## config.mk

```make
export PLATFORM = ihp-sg13g2
export DESIGN_NAME = cteq_adapt_ctrl
export DESIGN_NICKNAME = d
export VERILOG_FILES = /design/src/rtl/cteq_adapt_ctrl.sv
export SDC_FILE = /design/constraint.sdc
export NUM_CORES = 1
export LEC_CHECK = 0
export ABC_AREA = 1
export ABC_CLOCK_PERIOD_IN_PS = 1960
export BUFFER_PORTS_ARGS = -buffer_cell sg13g2_buf_1
export CAP_MARGIN = 30
export CORE_ASPECT_RATIO = 0.9
export CORE_MARGIN = 20
export CORE_UTILIZATION = 55
export CTS_BUF_LIST = sg13g2_buf_8 sg13g2_buf_16
export DETAILED_ROUTE_END_ITERATION = 12
export PLACE_DENSITY_LB_ADDON = 0.05
export SLEW_MARGIN = 10
export SYNTH_ARGS = -nofsm -noshare
export SYNTH_HDL_FRONTEND = slang
export SYNTH_SLANG_ARGS = --single-unit
export TNS_END_PERCENT = 50
```

## constraint.sdc

```tcl
create_clock -name clk -period 1.96 [get_ports clk]
set_input_delay 0.196 -clock clk [delete_from_list [all_inputs] [get_ports clk]]
set_output_delay 0.196 -clock clk [all_outputs]
set_load 0.005 [all_outputs]
```

## src/rtl/cteq_adapt_ctrl.sv

```systemverilog
// -----------------------------------------------------------------------------
// cteq_adapt_ctrl
//
// Peaking-adaptation controller for the CTLE. It takes slicer data and the
// error-slicer sign, and votes only on data transitions: under-equalized
// transitions vote up, over-equalized ones vote down (sign-sign). When the
// vote accumulator reaches +/-THRESH the peaking code is stepped by one. Each
// real code change is followed by a settle window in which no votes are
// counted. This gives the DAC and CTLE time to respond before adaptation
// continues. A run of direction reversals means the loop is dithering about
// its optimum, and that sets the lock flag.
//
// Ports
//   clk          clock
//   rstb         synchronous active-low reset
//   en           adaptation enable (0 returns to IDLE, code held)
//   freeze       hold adaptation: code held, votes discarded
//   sample_valid qualifies din/err in this cycle
//   din          sliced data bit
//   err          error sign, 1 = signal magnitude above target
//   code         peaking code to the v_fz DAC (higher = more peaking)
//   code_upd     one-cycle pulse while code shows a freshly stepped value
//   locked       adaptation is dithering around its optimum
// -----------------------------------------------------------------------------
module cteq_adapt_ctrl #(
    parameter int CODE_W     = 6,
    parameter int CODE_INIT  = 32,
    parameter int CODE_MIN   = 0,
    parameter int CODE_MAX   = 63,
    parameter int ACC_W      = 8,
    parameter int THRESH     = 16,
    parameter int SETTLE_CYC = 64,
    parameter int LOCK_CNT   = 4
) (
    input  logic              clk,
    input  logic              rstb,
    input  logic              en,
    input  logic              freeze,
    input  logic              sample_valid,
    input  logic              din,
    input  logic              err,
    output logic [CODE_W-1:0] code,
    output logic              code_upd,
    output logic              locked
);

    localparam int CNT_W  = $clog2(SETTLE_CYC + 1);
    localparam int FLIP_W = $clog2(LOCK_CNT + 1);

    localparam logic [CODE_W-1:0]       CODE_RST    = CODE_W'(CODE_INIT);
    localparam logic [CODE_W-1:0]       CODE_LO     = CODE_W'(CODE_MIN);
    localparam logic [CODE_W-1:0]       CODE_HI     = CODE_W'(CODE_MAX);
    localparam logic [CODE_W-1:0]       CODE_ONE    = CODE_W'(1);
    localparam logic signed [ACC_W-1:0] ACC_ZERO    = ACC_W'(0);
    localparam logic signed [ACC_W-1:0] ACC_ONE     = ACC_W'(1);
    localparam logic signed [ACC_W-1:0] ACC_POS     = ACC_W'(THRESH);
    localparam logic signed [ACC_W-1:0] ACC_NEG     = -ACC_POS;
    localparam logic [CNT_W-1:0]        CNT_ZERO    = CNT_W'(0);
    localparam logic [CNT_W-1:0]        CNT_ONE     = CNT_W'(1);
    localparam logic [CNT_W-1:0]        SETTLE_LAST = CNT_W'(SETTLE_CYC - 1);
    localparam logic [FLIP_W-1:0]       FLIP_ZERO   = FLIP_W'(0);
    localparam logic [FLIP_W-1:0]       FLIP_ONE    = FLIP_W'(1);
    localparam logic [FLIP_W-1:0]       FLIP_MAX    = FLIP_W'(LOCK_CNT);

    typedef enum logic [2:0] {
        ST_IDLE   = 3'd0,
        ST_SETTLE = 3'd1,
        ST_ACCUM  = 3'd2,
        ST_UPDATE = 3'd3,
        ST_FROZEN = 3'd4
    } state_t;

    state_t                   state_r, state_next_s;
    logic [CODE_W-1:0]        code_r, code_next_s;
    logic                     code_upd_r, code_upd_next_s;
    logic                     locked_r, locked_next_s;
    logic signed [ACC_W-1:0]  acc_r, acc_next_s;
    logic [CNT_W-1:0]         settle_cnt_r, settle_cnt_next_s;
    logic [FLIP_W-1:0]        flip_cnt_r, flip_cnt_next_s;
    logic                     d_prev_r, d_prev_next_s;
    logic                     d_prev_vld_r, d_prev_vld_next_s;
    logic                     last_dir_r, last_dir_next_s;
    logic                     dir_vld_r, dir_vld_next_s;

    logic                     step_req_s;
    logic                     dir_up_s;
    logic                     code_sat_s;
    logic                     vote_s;
    logic                     enter_settle_s;
    logic                     enter_update_s;

    // Saturating increment of the reversal counter.
    function automatic logic [FLIP_W-1:0] flip_inc(input logic [FLIP_W-1:0] cnt);
        if (cnt >= FLIP_MAX) begin
            return FLIP_MAX;
        end else begin
            return cnt + FLIP_ONE;
        end
    endfunction

    // The accumulator can only sit at +/-THRESH for one cycle, so its sign
    // gives the step direction when the threshold is reached.
    assign step_req_s = (acc_r == ACC_POS) || (acc_r == ACC_NEG);
    assign dir_up_s   = ~acc_r[ACC_W-1];
    assign code_sat_s = dir_up_s ? (code_r == CODE_HI) : (code_r == CODE_LO);
    assign vote_s     = sample_valid & d_prev_vld_r & (din ^ d_prev_r);

    // State register.
    always_ff @(posedge clk) begin
        if (!rstb) begin
            state_r <= ST_IDLE;
        end else begin
            state_r <= state_next_s;
        end
    end

    // Next-state logic: en has priority over freeze, and freeze has priority over normal flow.
    always_comb begin
        state_next_s = state_r;
        if (!en) begin
            state_next_s = ST_IDLE;
        end else if (freeze && (state_r != ST_IDLE)) begin
            state_next_s = ST_FROZEN;
        end else begin
            case (state_r)
                ST_IDLE: begin
                    if (freeze) begin
                        state_next_s = ST_IDLE;
                    end else begin
                        state_next_s = ST_SETTLE;
                    end
                end
                ST_SETTLE: begin
                    if (settle_cnt_r == SETTLE_LAST) begin
                        state_next_s = ST_ACCUM;
                    end else begin
                        state_next_s = ST_SETTLE;
                    end
                end
                ST_ACCUM: begin
                    if (step_req_s) begin
                        state_next_s = ST_UPDATE;
                    end else begin
                        state_next_s = ST_ACCUM;
                    end
                end
                // A real code change needs settling; a saturated step does not.
                ST_UPDATE: begin
                    if (code_upd_r) begin
                        state_next_s = ST_SETTLE;
                    end else begin
                        state_next_s = ST_ACCUM;
                    end
                end
                ST_FROZEN: state_next_s = ST_SETTLE;
                default:   state_next_s = ST_IDLE;
            endcase
        end
    end

    // Datapath and output next values. The code step is applied on the edge
    // that enters UPDATE, so code and code_upd appear one edge after the
    // threshold vote is registered.
    always_comb begin
        enter_settle_s    = (state_next_s == ST_SETTLE) && (state_r != ST_SETTLE);
        enter_update_s    = (state_next_s == ST_UPDATE);
        settle_cnt_next_s = settle_cnt_r;
        acc_next_s        = ACC_ZERO;
        d_prev_next_s     = d_prev_r;
        d_prev_vld_next_s = d_prev_vld_r;
        code_next_s       = code_r;
        code_upd_next_s   = 1'b0;
        flip_cnt_next_s   = flip_cnt_r;
        locked_next_s     = locked_r;
        last_dir_next_s   = last_dir_r;
        dir_vld_next_s    = dir_vld_r;

        if (enter_settle_s) begin
            settle_cnt_next_s = CNT_ZERO;
        end else if (state_r == ST_SETTLE) begin
            settle_cnt_next_s = settle_cnt_r + CNT_ONE;
        end else begin
            settle_cnt_next_s = settle_cnt_r;
        end

        // Votes count only while ACCUM is held. Every other path clears acc.
        if ((state_r == ST_ACCUM) && (state_next_s == ST_ACCUM)) begin
            if (vote_s) begin
                acc_next_s = err ? (acc_r - ACC_ONE) : (acc_r + ACC_ONE);
            end else begin
                acc_next_s = acc_r;
            end
        end else begin
            acc_next_s = ACC_ZERO;
        end

        if (!en) begin
            d_prev_vld_next_s = 1'b0;
        end else if (freeze) begin
            d_prev_vld_next_s = d_prev_vld_r;
        end else begin
            if (sample_valid) begin
                d_prev_next_s = din;
            end else begin
                d_prev_next_s = d_prev_r;
            end
            if (enter_settle_s) begin
                d_prev_vld_next_s = 1'b0;
            end else if (sample_valid) begin
                d_prev_vld_next_s = 1'b1;
            end else begin
                d_prev_vld_next_s = d_prev_vld_r;
            end
        end

        if (!en) begin
            flip_cnt_next_s = FLIP_ZERO;
            locked_next_s   = 1'b0;
            dir_vld_next_s  = 1'b0;
        end else if (enter_update_s) begin
            last_dir_next_s = dir_up_s;
            dir_vld_next_s  = 1'b1;
            if (code_sat_s) begin
                flip_cnt_next_s = FLIP_ZERO;
            end else begin
                code_next_s     = dir_up_s ? (code_r + CODE_ONE) : (code_r - CODE_ONE);
                code_upd_next_s = 1'b1;
                // dir_vld_r is low for the first step after IDLE, so that step never counts as a flip.
                if (dir_vld_r && (dir_up_s != last_dir_r)) begin
                    flip_cnt_next_s = flip_inc(flip_cnt_r);
                end else begin
                    flip_cnt_next_s = FLIP_ZERO;
                end
            end
            locked_next_s = (flip_cnt_next_s >= FLIP_MAX);
        end else begin
            flip_cnt_next_s = flip_cnt_r;
        end
    end

    // Datapath and output registers.
    always_ff @(posedge clk) begin
        if (!rstb) begin
            code_r       <= CODE_RST;
            code_upd_r   <= 1'b0;
            locked_r     <= 1'b0;
            acc_r        <= ACC_ZERO;
            settle_cnt_r <= CNT_ZERO;
            flip_cnt_r   <= FLIP_ZERO;
            d_prev_r     <= 1'b0;
            d_prev_vld_r <= 1'b0;
            last_dir_r   <= 1'b0;
            dir_vld_r    <= 1'b0;
        end else begin
            code_r       <= code_next_s;
            code_upd_r   <= code_upd_next_s;
            locked_r     <= locked_next_s;
            acc_r        <= acc_next_s;
            settle_cnt_r <= settle_cnt_next_s;
            flip_cnt_r   <= flip_cnt_next_s;
            d_prev_r     <= d_prev_next_s;
            d_prev_vld_r <= d_prev_vld_next_s;
            last_dir_r   <= last_dir_next_s;
            dir_vld_r    <= dir_vld_next_s;
        end
    end

    assign code     = code_r;
    assign code_upd = code_upd_r;
    assign locked   = locked_r;

endmodule

```

==> out/results.tsv, run 1 <==
metric	value	unit
chip height	117.9	um
hold_sp	din	
power per cell area	346.7	nW/um2
period utilization	71.95	%
Synth Register Bits	32	
Worst setup EP type	flip-flop	
Worst Skew	5.133	ps
diode count	0	
clock power share	35.2	%
CP Cell Sequence	inv_4 -> nor2_2 -> inv_1 -> nor2_1 -> nand4_1 -> nand3_1 -> nand3_1 -> nor2b_2 -> buf_1 -> nand2_2 -> nand2_2 -> nor2_2	
synth-to-layout area growth	12.87	%
total I/O pin count	15	
sequential fraction of the synthesis area	42.27	%
synthesized cell area	3709	um2
Critical path origin	state_r[1]	
WL Metal2	2.910	mm
Tot Pwr	1.451	mW
WL/cell	17.28	um
fin worst setup slack	549.9	ps
max-fanout violation count	0	
Static Leak	138.5	nW
via density per instance	5.336	
Crit path depth	12	
sequential share of power	61.3	%
fin crit period	1410	ps
critical path class	flip-flop to flip-flop	
TritonCTS Sinks	32	
Final Cell Area	4186	um2
die width	126.6	um
DR WL Metal3	2.516	mm
RD Place Congestion	0.5002	
worst min-delay path class	input pin to flip-flop	
Synthesis Warnings	1	
Clock Latency Late Sink	170	ps
Worst slew margin	86.58	%
Gate power share	3.5	%
Slew Limit Fails	0	
Tapcell Cnt	0	
Detailed Place HPWL	4.308	mm
Overflow after GRT	0	
ANT nets after route	0	
routed wl Metal4	70	um
Critical R2R Capture	code[4]	
Internal Power	1.239	mW
Worst Setup Start Kind	flip-flop	
highest-count cells in the layout ignoring fill and taps	33 x inv_1, 33 x nor2_1, 32 x dfrbpq_1, 32 x tiehi, 30 x nand2_1	
switching share of power	14.62	%
crit path buf inv count	3	
CP Max Fanout	8	
fraction of layout cells with a size suffix above 1	9.434	%
CTS tree	done	
num rows	19	
RSZ-0062 raised after global routing	no	
port bufs	14	
DRC viols	0	
Reg2Reg Launch Point	state_r[1]	
GRT Overall Usage	5.597	%
initial antenna violation count	0	
Syn Area/Cell	13.99	um2
Fill cells	327	
synthesized instance count	265	
# resized after CTS	0	
Crit path largest cell delay	220	ps
Total Nets Final	327	
vias in the first global route	1731	
Psw	0.2122	mW
Hold Path End	d_prev_r	
worst vdd rail ir drop	2.777	mV
number of distinct library cells after synthesis	29	
crit path DAT	1460	ps
worst hold slack	221.9	ps
worst reg-to-reg setup slack	550	ps
Setup-failing EPs final	0	
Max Cap Viol	0	
pin count of the biggest net entering global routing	9	
first-pass GRT wire length	9.396	mm
initial core utilization	60.10	%
Vias	1697	
DRT Pass-1 Iters	4	
FF-to-FF path depth	12	
Worst path top cell family by delay	simple AND/OR/NAND/NOR gates	
die area	14920	um2
final hold viol count	0	
total CTS buffers	9	
root buffer cell	buf_8	
Clock Path Buffers	2	
Worst Path Required	2010	ps
Core Region	6171	um2
outcome	finished clean	
Setup Buffers After CTS	0	
Crit-path slowest cell	buf_1	
CTS Hold Bufs	0	
FMAX	0.7092	GHz
hold path depth	3	
setup TNS	0	ps
Reg clk slew, reported paths	30	ps
measured slew at the worst slew-check pin	336.6	ps
DP Worst Slack	542.0	ps
Routed WL	5.496	mm
number of H-tree levels	3	
Cell Area, Placed	3974	um2
Initial DRC Count	62	
power by group through the flow:
stage	clock [mW]	combinational (mW)	sequential, mW
after floorplan	0	0.0405	0.896
after global placement	0	0.0486	0.896
after detailed placement	0	0.0493	0.896
after CTS	0.522	0.0494	0.889
after global routing	0.551	0.0572	0.889
final	0.511	0.0504	0.889
Yosys cell counts, drive strengths merged:
| cell type | count | area [um2] |
|---|---|---|
| nand2 | 39 | 315.7 |
| nor2 | 39 | 304.8 |
| inv | 37 | 219.5 |
| dfrbpq | 32 | 1568 |
| a21oi | 21 | 190.5 |
| nand3 | 16 | 145.2 |
| xnor2 | 14 | 203.2 |
| nor3 | 11 | 107.0 |
| o21ai | 10 | 90.72 |
| xor2 | 10 | 145.2 |
| buf | 7 | 105.2 |
| and3 | 6 | 76.20 |
| nor2b | 5 | 48.99 |
| a22oi | 4 | 43.39 |
| nor4 | 4 | 43.55 |
| nand2b | 3 | 27.22 |
| and2 | 2 | 18.14 |
| nand4 | 2 | 21.77 |
| and4 | 1 | 14.52 |
| nand3b | 1 | 12.70 |
| tiehi | 1 | 7.258 |
worst register-to-register path, stage by stage, from the launching register on:
cell,delay (ps)
dfrbpq_1,210
inv_4,40
nor2_2,50
inv_1,50
nor2_1,100
nand4_1,140
nand3_1,70
nand3_1,140
nor2b_2,130
buf_1,220
nand2_2,80
nand2_2,40
nor2_2,30
flip-flops by register name (all words and copies together) (netlist names):
signal and flops:
d_prev_r 1, d_prev_vld_r 1, dir_vld_r 1, last_dir_r 1, locked 1, state_r 3
flip_cnt_r 2, code_upd 1, acc_r 8, settle_cnt_r 7, code 6
through the flow:
| step | utilization (%) | cells |
|---|---|---|
| detailed placement | 64.39 | 309 |
| floorplan | - | 296 |
| global placement | 64.39 | 309 |
| finish | 67.83 | 318 |
| global route | 67.83 | 318 |
| CTS | 67.83 | 318 |
area by class of cell:
cell class                      instances  area, um2  area share [%]
Clock buffer                            9      212.3           5.072
Inverter                               37      219.5           5.245
Multi-Input combinational cell        188       1809           43.22
Sequential cell                        32       1568           37.45
Tie cell                               32      232.2           5.548
Timing Repair Buffer                   20      145.2           3.468
metal layers:
metal	global-route usage [%]	vias up	part of all wire (%)
Metal5	0	-	0
Metal4	0	0	1.3
Metal3	9.452	14	46
Metal2	13.39	730	53
Metal1	-	953	-
logic make-up after synthesis:
group                  after synthesis  synth area share, %
other                                1               0.1957
XOR/XNOR                            24                9.394
buffers and inverters               44                8.758
flip-flops                          32                42.27
AO/OA/AOI/OAI                       35                8.754
AND/OR/NAND/NOR                    129                30.63
worst max-delay path by stage:
stage | to
after floorplan | code[2]
after global placement | code[2]
after detailed placement | code[4]
after CTS | code[4]
after global routing | code[4]
final | code[4]
Power figures use the tool's default switching activity.
==> run 2, diff against run 1 <==
ABC_CLOCK_PERIOD_IN_PS = 1300   (was 1960)
clock period = 1.3 ns   (was 1.96 ns; I/O delays follow)
==> run 2 against run 1 <==
  * Core utilization is 2.8 points higher
  * Final cell count is 3.5% higher
  * Largest power group unchanged
  * Power up 52%
  * Critical path type unchanged
  * Final area up 4.2%
  * Clock skew down 2.2 ps
  * Die area unchanged
  * Highest routed layer unchanged
==> out/results.tsv, run 2 (same netlist as run 1, synthesis figures left out) <==
metric	value	unit	change
FMAX	0.8388	GHz	+18%
fraction of layout cells with a size suffix above 1	16.41	%	+7.0 points
number of H-tree levels	3		unchanged
Worst Path Required	1350	ps	-660 ps
Final Cell Area	4360	um2	+4.2%
area occupied by registers	1580	um2	+0.81%
crit path DAT	1240	ps	-220 ps
Largest Register	acc_r		
Worst setup EP type	flip-flop		
Initial DRC Count	63		+1.6%
via density per instance	5.119		-4.1%
Clock Path Buffers	2		unchanged
worst min-delay path class	input pin to flip-flop		
Fill cells	315		-3.7%
CTS tree	done		
fin crit period	1192	ps	-218.0 ps
Max Cap Viol	0		unchanged
clock power share	35.4	%	+0.2 points
max-fanout violation count	0		unchanged
initial antenna violation count	0		unchanged
sequential share of power	61.0	%	-0.3 points
TritonCTS Sinks	32		unchanged
Static Leak	130.7	nW	-5.7%
die width	126.6	um	unchanged
worst vdd rail ir drop	4.688	mV	+69%
measured slew at the worst slew-check pin	206.6	ps	-130.0 ps
Internal Power	1.872	mW	+51%
Worst slew margin	91.76	%	+5.2 points
RSZ-0062 raised after global routing	yes		
Slew Limit Fails	0		unchanged
vias in the first global route	1724		-0.40%
CP Max Fanout	4		-4
chip height	117.9	um	unchanged
Reg clk slew, reported paths	20	ps	about the same
commonest non-fill, non-tap cell in the layout	tiehi		
Vias	1684		-0.77%
DRT Pass-1 Iters	4		unchanged
port bufs	14		unchanged
Tot Pwr	2.202	mW	+52%
power per cell area	505.0	nW/um2	+46%
pin count of the biggest net entering global routing	9		unchanged
total CTS buffers	9		unchanged
Setup-failing EPs final	0		unchanged
Worst Setup Start Kind	flip-flop		
RD Place Congestion	0.5014		+0.24%
Detailed Place HPWL	4.236	mm	-1.7%
Overflow after GRT	0		unchanged
Cell Area, Placed	4026	um2	+1.3%
Psw	0.3293	mW	+55%
critical path class	flip-flop to flip-flop		
Total Nets Final	338		+3.4%
max reg flops	8		unchanged
first-pass GRT wire length	9.640	mm	+2.6%
multi-input logic area	1845	um2	+2.0%
WL/cell	17.18	um	-0.62%
Core Region	6171	um2	unchanged
root buffer cell	buf_8		
switching share of power	14.96	%	+0.34 points
Worst Skew	2.920	ps	-2.213 ps
final hold viol count	0		unchanged
die area	14920	um2	unchanged
initial core utilization	60.10	%	unchanged
Gate power share	3.6	%	about the same
highest-count cells in the layout ignoring fill and taps	32 x tiehi, 31 x nor2_1, 29 x inv_1, 28 x nand2_1, 26 x buf_1		
period utilization	91.71	%	+20 points
ANT nets after route	0		unchanged
GRT Overall Usage	5.748	%	+0.15 points
final instance count without filler cells	329		+3.5%
num rows	19		unchanged
diode count	0		unchanged
total I/O pin count	15		unchanged
Routed WL	5.651	mm	+2.8%
DRC viols	0		unchanged
Tapcell Cnt	0		unchanged
synth-to-layout area growth	17.56	%	
outcome	finished clean		
Clock Latency Late Sink	170	ps	about the same
Inst Count DP	313		+1.3%
[run 2: cell count changes in the layout (fill, tap and decap cells not counted), sizes merged]
cell / delta
buf: +11
[run 2: worst max-delay path, cell delays in order (launching register included)]
cell and delay [ps]:
dfrbpq_1 210, nor2_2 80, inv_1 60, nor2_2 60, nand4_1 100, nand3_1 80
nand3_1 130, nor2b_2 120, buf_2 110, nand2_1 50, nand2_1 50, nor2_2 40
[run 2: worst paths after layout]
path	cells past startpoint	slack [ps]	endpoint	start
max reg2reg	11	110	code[0]	state_r[2]
max	11	110	code[0]	state_r[2]
min reg2reg	2	290	d_prev_vld_r	d_prev_vld_r
min	3	170	d_prev_r	din
[run 2: metal layers]
| metal | wire length (um) | track usage (%) | up-vias |
|---|---|---|---|
| Metal1 | - | - | 973 |
| Metal2 | 3175 | 14.24 | 695 |
| Metal3 | 2416 | 9.331 | 16 |
| Metal4 | 60 | 0 | 0 |
| Metal5 | 0 | 0 | - |
[run 2: final cells by class]
type / count / area share, %
multi-input cells: 188 / 42.32
repair buffers: 31 / 5.951
tie cells: 32 / 5.327
inverters: 37 / 5.285
clock buffers: 9 / 4.869
flip-flops and latches: 32 / 36.25
[run 2: repair_timing]
item / 4_1_cts / 5_1_grt
setup buffers: 0 / 7
endpoints found under the setup margin: 0 / 18
resized for setup: 0 / 22
hold buffers: 0 / 0
[run 2: power groups by stage]
stage / sequential, mW / clock (mW) / combinational (mW)
6_report: 1.34 / 0.779 / 0.0802
5_1_grt: 1.34 / 0.835 / 0.0913
4_1_cts: 1.34 / 0.795 / 0.0755
3_5_place_dp: 1.35 / 0 / 0.0753
3_3_place_gp: 1.35 / 0 / 0.0747
2_1_floorplan: 1.35 / 0 / 0.0611
[run 2: through the flow]
stage	util (%)	hold slack, ps	worst slack (ps)	setup TNS, ps
finish	70.66	166.5	107.8	0
floorplan	-	235.4	157.8	0
CTS	68.69	161.0	25.25	0
global placement	65.25	282.5	52.06	0
detailed placement	65.25	283.3	39.34	0
global route	70.66	165.4	-22.20	-70.49
==> run 3, diff against run 2 <==
BUFFER_PORTS_ARGS = not set   (was -buffer_cell sg13g2_buf_1)
DONT_BUFFER_PORTS = 1   (was not set)
==> run 3 against run 2 <==
  * Via count rose by 1.0%
  * Critical endpoint is now last_dir_r
  * Maximum frequency shrank 0.92%
  * Final cell count fell by 2.7%
  * Register-to-register slack barely moved
  * Combinational power is 15% lower
  * Critical path depth down 2
  * Largest cell class unchanged
==> out/results.tsv, run 3 (same netlist as run 1, synthesis figures left out) <==
metric	value	unit	change
WL Metal2	3.242	mm	+2.1%
Cell Area, Placed	3917	um2	-2.7%
FF-to-FF path depth	9		-2
commonest non-fill, non-tap cell in the layout	tiehi		
max reg flops	8		unchanged
num rows	19		unchanged
TritonCTS Sinks	32		unchanged
number of H-tree levels	3		unchanged
die width	126.6	um	unchanged
period utilization	92.56	%	+0.85 points
critical path class	flip-flop to flip-flop		
Hold Path End	code[1]		
Core Region	6171	um2	unchanged
Vias	1701		+1.0%
total CTS buffers	9		unchanged
Static Leak	140.1	nW	+7.2%
Final Cell Area	4287	um2	-1.7%
Clock Path Buffers	2		unchanged
outcome	finished clean		
Worst Skew	2.043	ps	-0.8767 ps
pin count of the biggest net entering global routing	13		+4
WL/cell	18.23	um	+6.2%
Detailed Place HPWL	4.266	mm	+0.71%
Worst slew margin	92.15	%	+0.38 points
worst hold slack	46.36	ps	-120.1 ps
Max Cap Viol	0		unchanged
Initial DRC Count	56		-11%
Worst Setup Start Kind	flip-flop		
ANT nets after route	0		unchanged
worst min-delay path class	input pin to flip-flop		
Overflow after GRT	0		unchanged
via density per instance	5.316		+3.9%
highest-count cells in the layout ignoring fill and taps	32 x tiehi, 31 x nor2_1, 30 x nand2_1, 29 x inv_1, 24 x dfrbpq_1		
vias in the first global route	1576		-8.6%
worst reg-to-reg setup slack	100	ps	about the same
CP Max Fanout	6		+2
fin crit period	1203	ps	+11.09 ps
DR WL Metal3	2.534	mm	+4.9%
RD Place Congestion	0.4996		-0.36%
Total Nets Final	329		-2.7%
CTS tree	done		
first-pass GRT wire length	9.064	mm	-6.0%
Largest Register	acc_r		
routed wl Metal4	58	um	-3.3%
GRT Overall Usage	5.563	%	-0.18 points
synth-to-layout area growth	15.61	%	
diode count	0		unchanged
Clock Latency Late Sink	170	ps	about the same
final hold viol count	0		unchanged
initial antenna violation count	0		unchanged
fin worst setup slack	96.73	ps	-11.09 ps
FMAX	0.8311	GHz	-0.92%
Reg clk slew, reported paths	30	ps	about the same
hold_sp	rstb		
Worst setup EP type	flip-flop		
Routed WL	5.835	mm	+3.3%
worst vdd rail ir drop	3.222	mV	-31%
DRT Pass-1 Iters	4		unchanged
DRC viols	0		unchanged
port bufs	0		-14
Setup-failing EPs final	0		unchanged
Reg2Reg Launch Point	settle_cnt_r[1]		
Inst Count DP	298		-4.8%
Tot Pwr	2.190	mW	-0.54%
final instance count without filler cells	320		-2.7%
root buffer cell	buf_8		
crit path DAT	1250	ps	about the same
fraction of layout cells with a size suffix above 1	16.25	%	-0.16 points
initial core utilization	60.10	%	unchanged
hold path depth	2		-1
DP Worst Slack	42.04	ps	+2.700 ps
measured slew at the worst slew-check pin	196.9	ps	-9.627 ps
power per cell area	510.8	nW/um2	+1.1%
chip height	117.9	um	unchanged
max-fanout violation count	0		unchanged
CTS Hold Bufs	0		unchanged
total I/O pin count	15		unchanged
die area	14920	um2	unchanged
Slew Limit Fails	0		unchanged
Worst Path Required	1340	ps	about the same
Tapcell Cnt	0		unchanged
Critical R2R Capture	last_dir_r		
-- run 3: changes by cell type in the layout (fill, tap and decap cells not counted), sizes merged --
cell	before	now
buf	40	31
-- run 3: worst max-delay path: stages (launching register included) --
cell	delay, ps
dfrbpq_1	200
nand2_1	70
nor3_2	70
nand2_1	90
o21ai_1	130
nand3_1	140
buf_2	140
buf_1	80
o21ai_1	90
a21oi_1	60
-- run 3: area by class of cell --
type                    count  area [um2]
repair buffers             22       192.3
flip-flops and latches     32        1582
clock buffers               9       212.3
fillers                   303        1883
tie cells                  32       232.2
multi-input cells         188        1838
inverters                  37       230.4
-- run 3: report_power, final --
group | internal, mW | total (mW) | switching (mW)
clock network | 0.506 | 0.779 | 0.272
logic | 0.0237 | 0.0679 | 0.0442
registers | 1.34 | 1.34 | 0.00378
-- run 3: layer usage --
layer / track usage, % / share of wire, % / vias up
Metal2: 13.10 / 56 / 726
Metal5: 0 / 0 / -
Metal4: 0 / 0.99 / 0
Metal3: 9.548 / 43 / 21
Metal1: - / - / 954
-- run 3: timing repair --
action / 4_1_cts / 5_1_grt
setup buffers: 0 / 13
resized for setup: 0 / 20
endpoints found under the setup margin: 0 / 13
-- run 3: how the worst max path moves through the flow --
stage	startpoint	to	slack, ps	cells past startpoint
3_3_place_gp	state_r[1]	locked	60	11
4_1_cts	state_r[1]	flip_cnt_r[1]	20	11
2_1_floorplan	state_r[2]	code[2]	160	10
6_report	settle_cnt_r[1]	last_dir_r	100	9
3_5_place_dp	state_r[1]	flip_cnt_r[1]	40	11
5_1_grt	acc_r[6]	flip_cnt_r[0]	-50	10
-- run 3: metrics by stage --
step	util [%]	TNS, ps
global placement	63.48	0
floorplan	-	0
CTS	66.92	0
global route	69.48	-237.1
detailed placement	63.48	0
finish	69.48	0
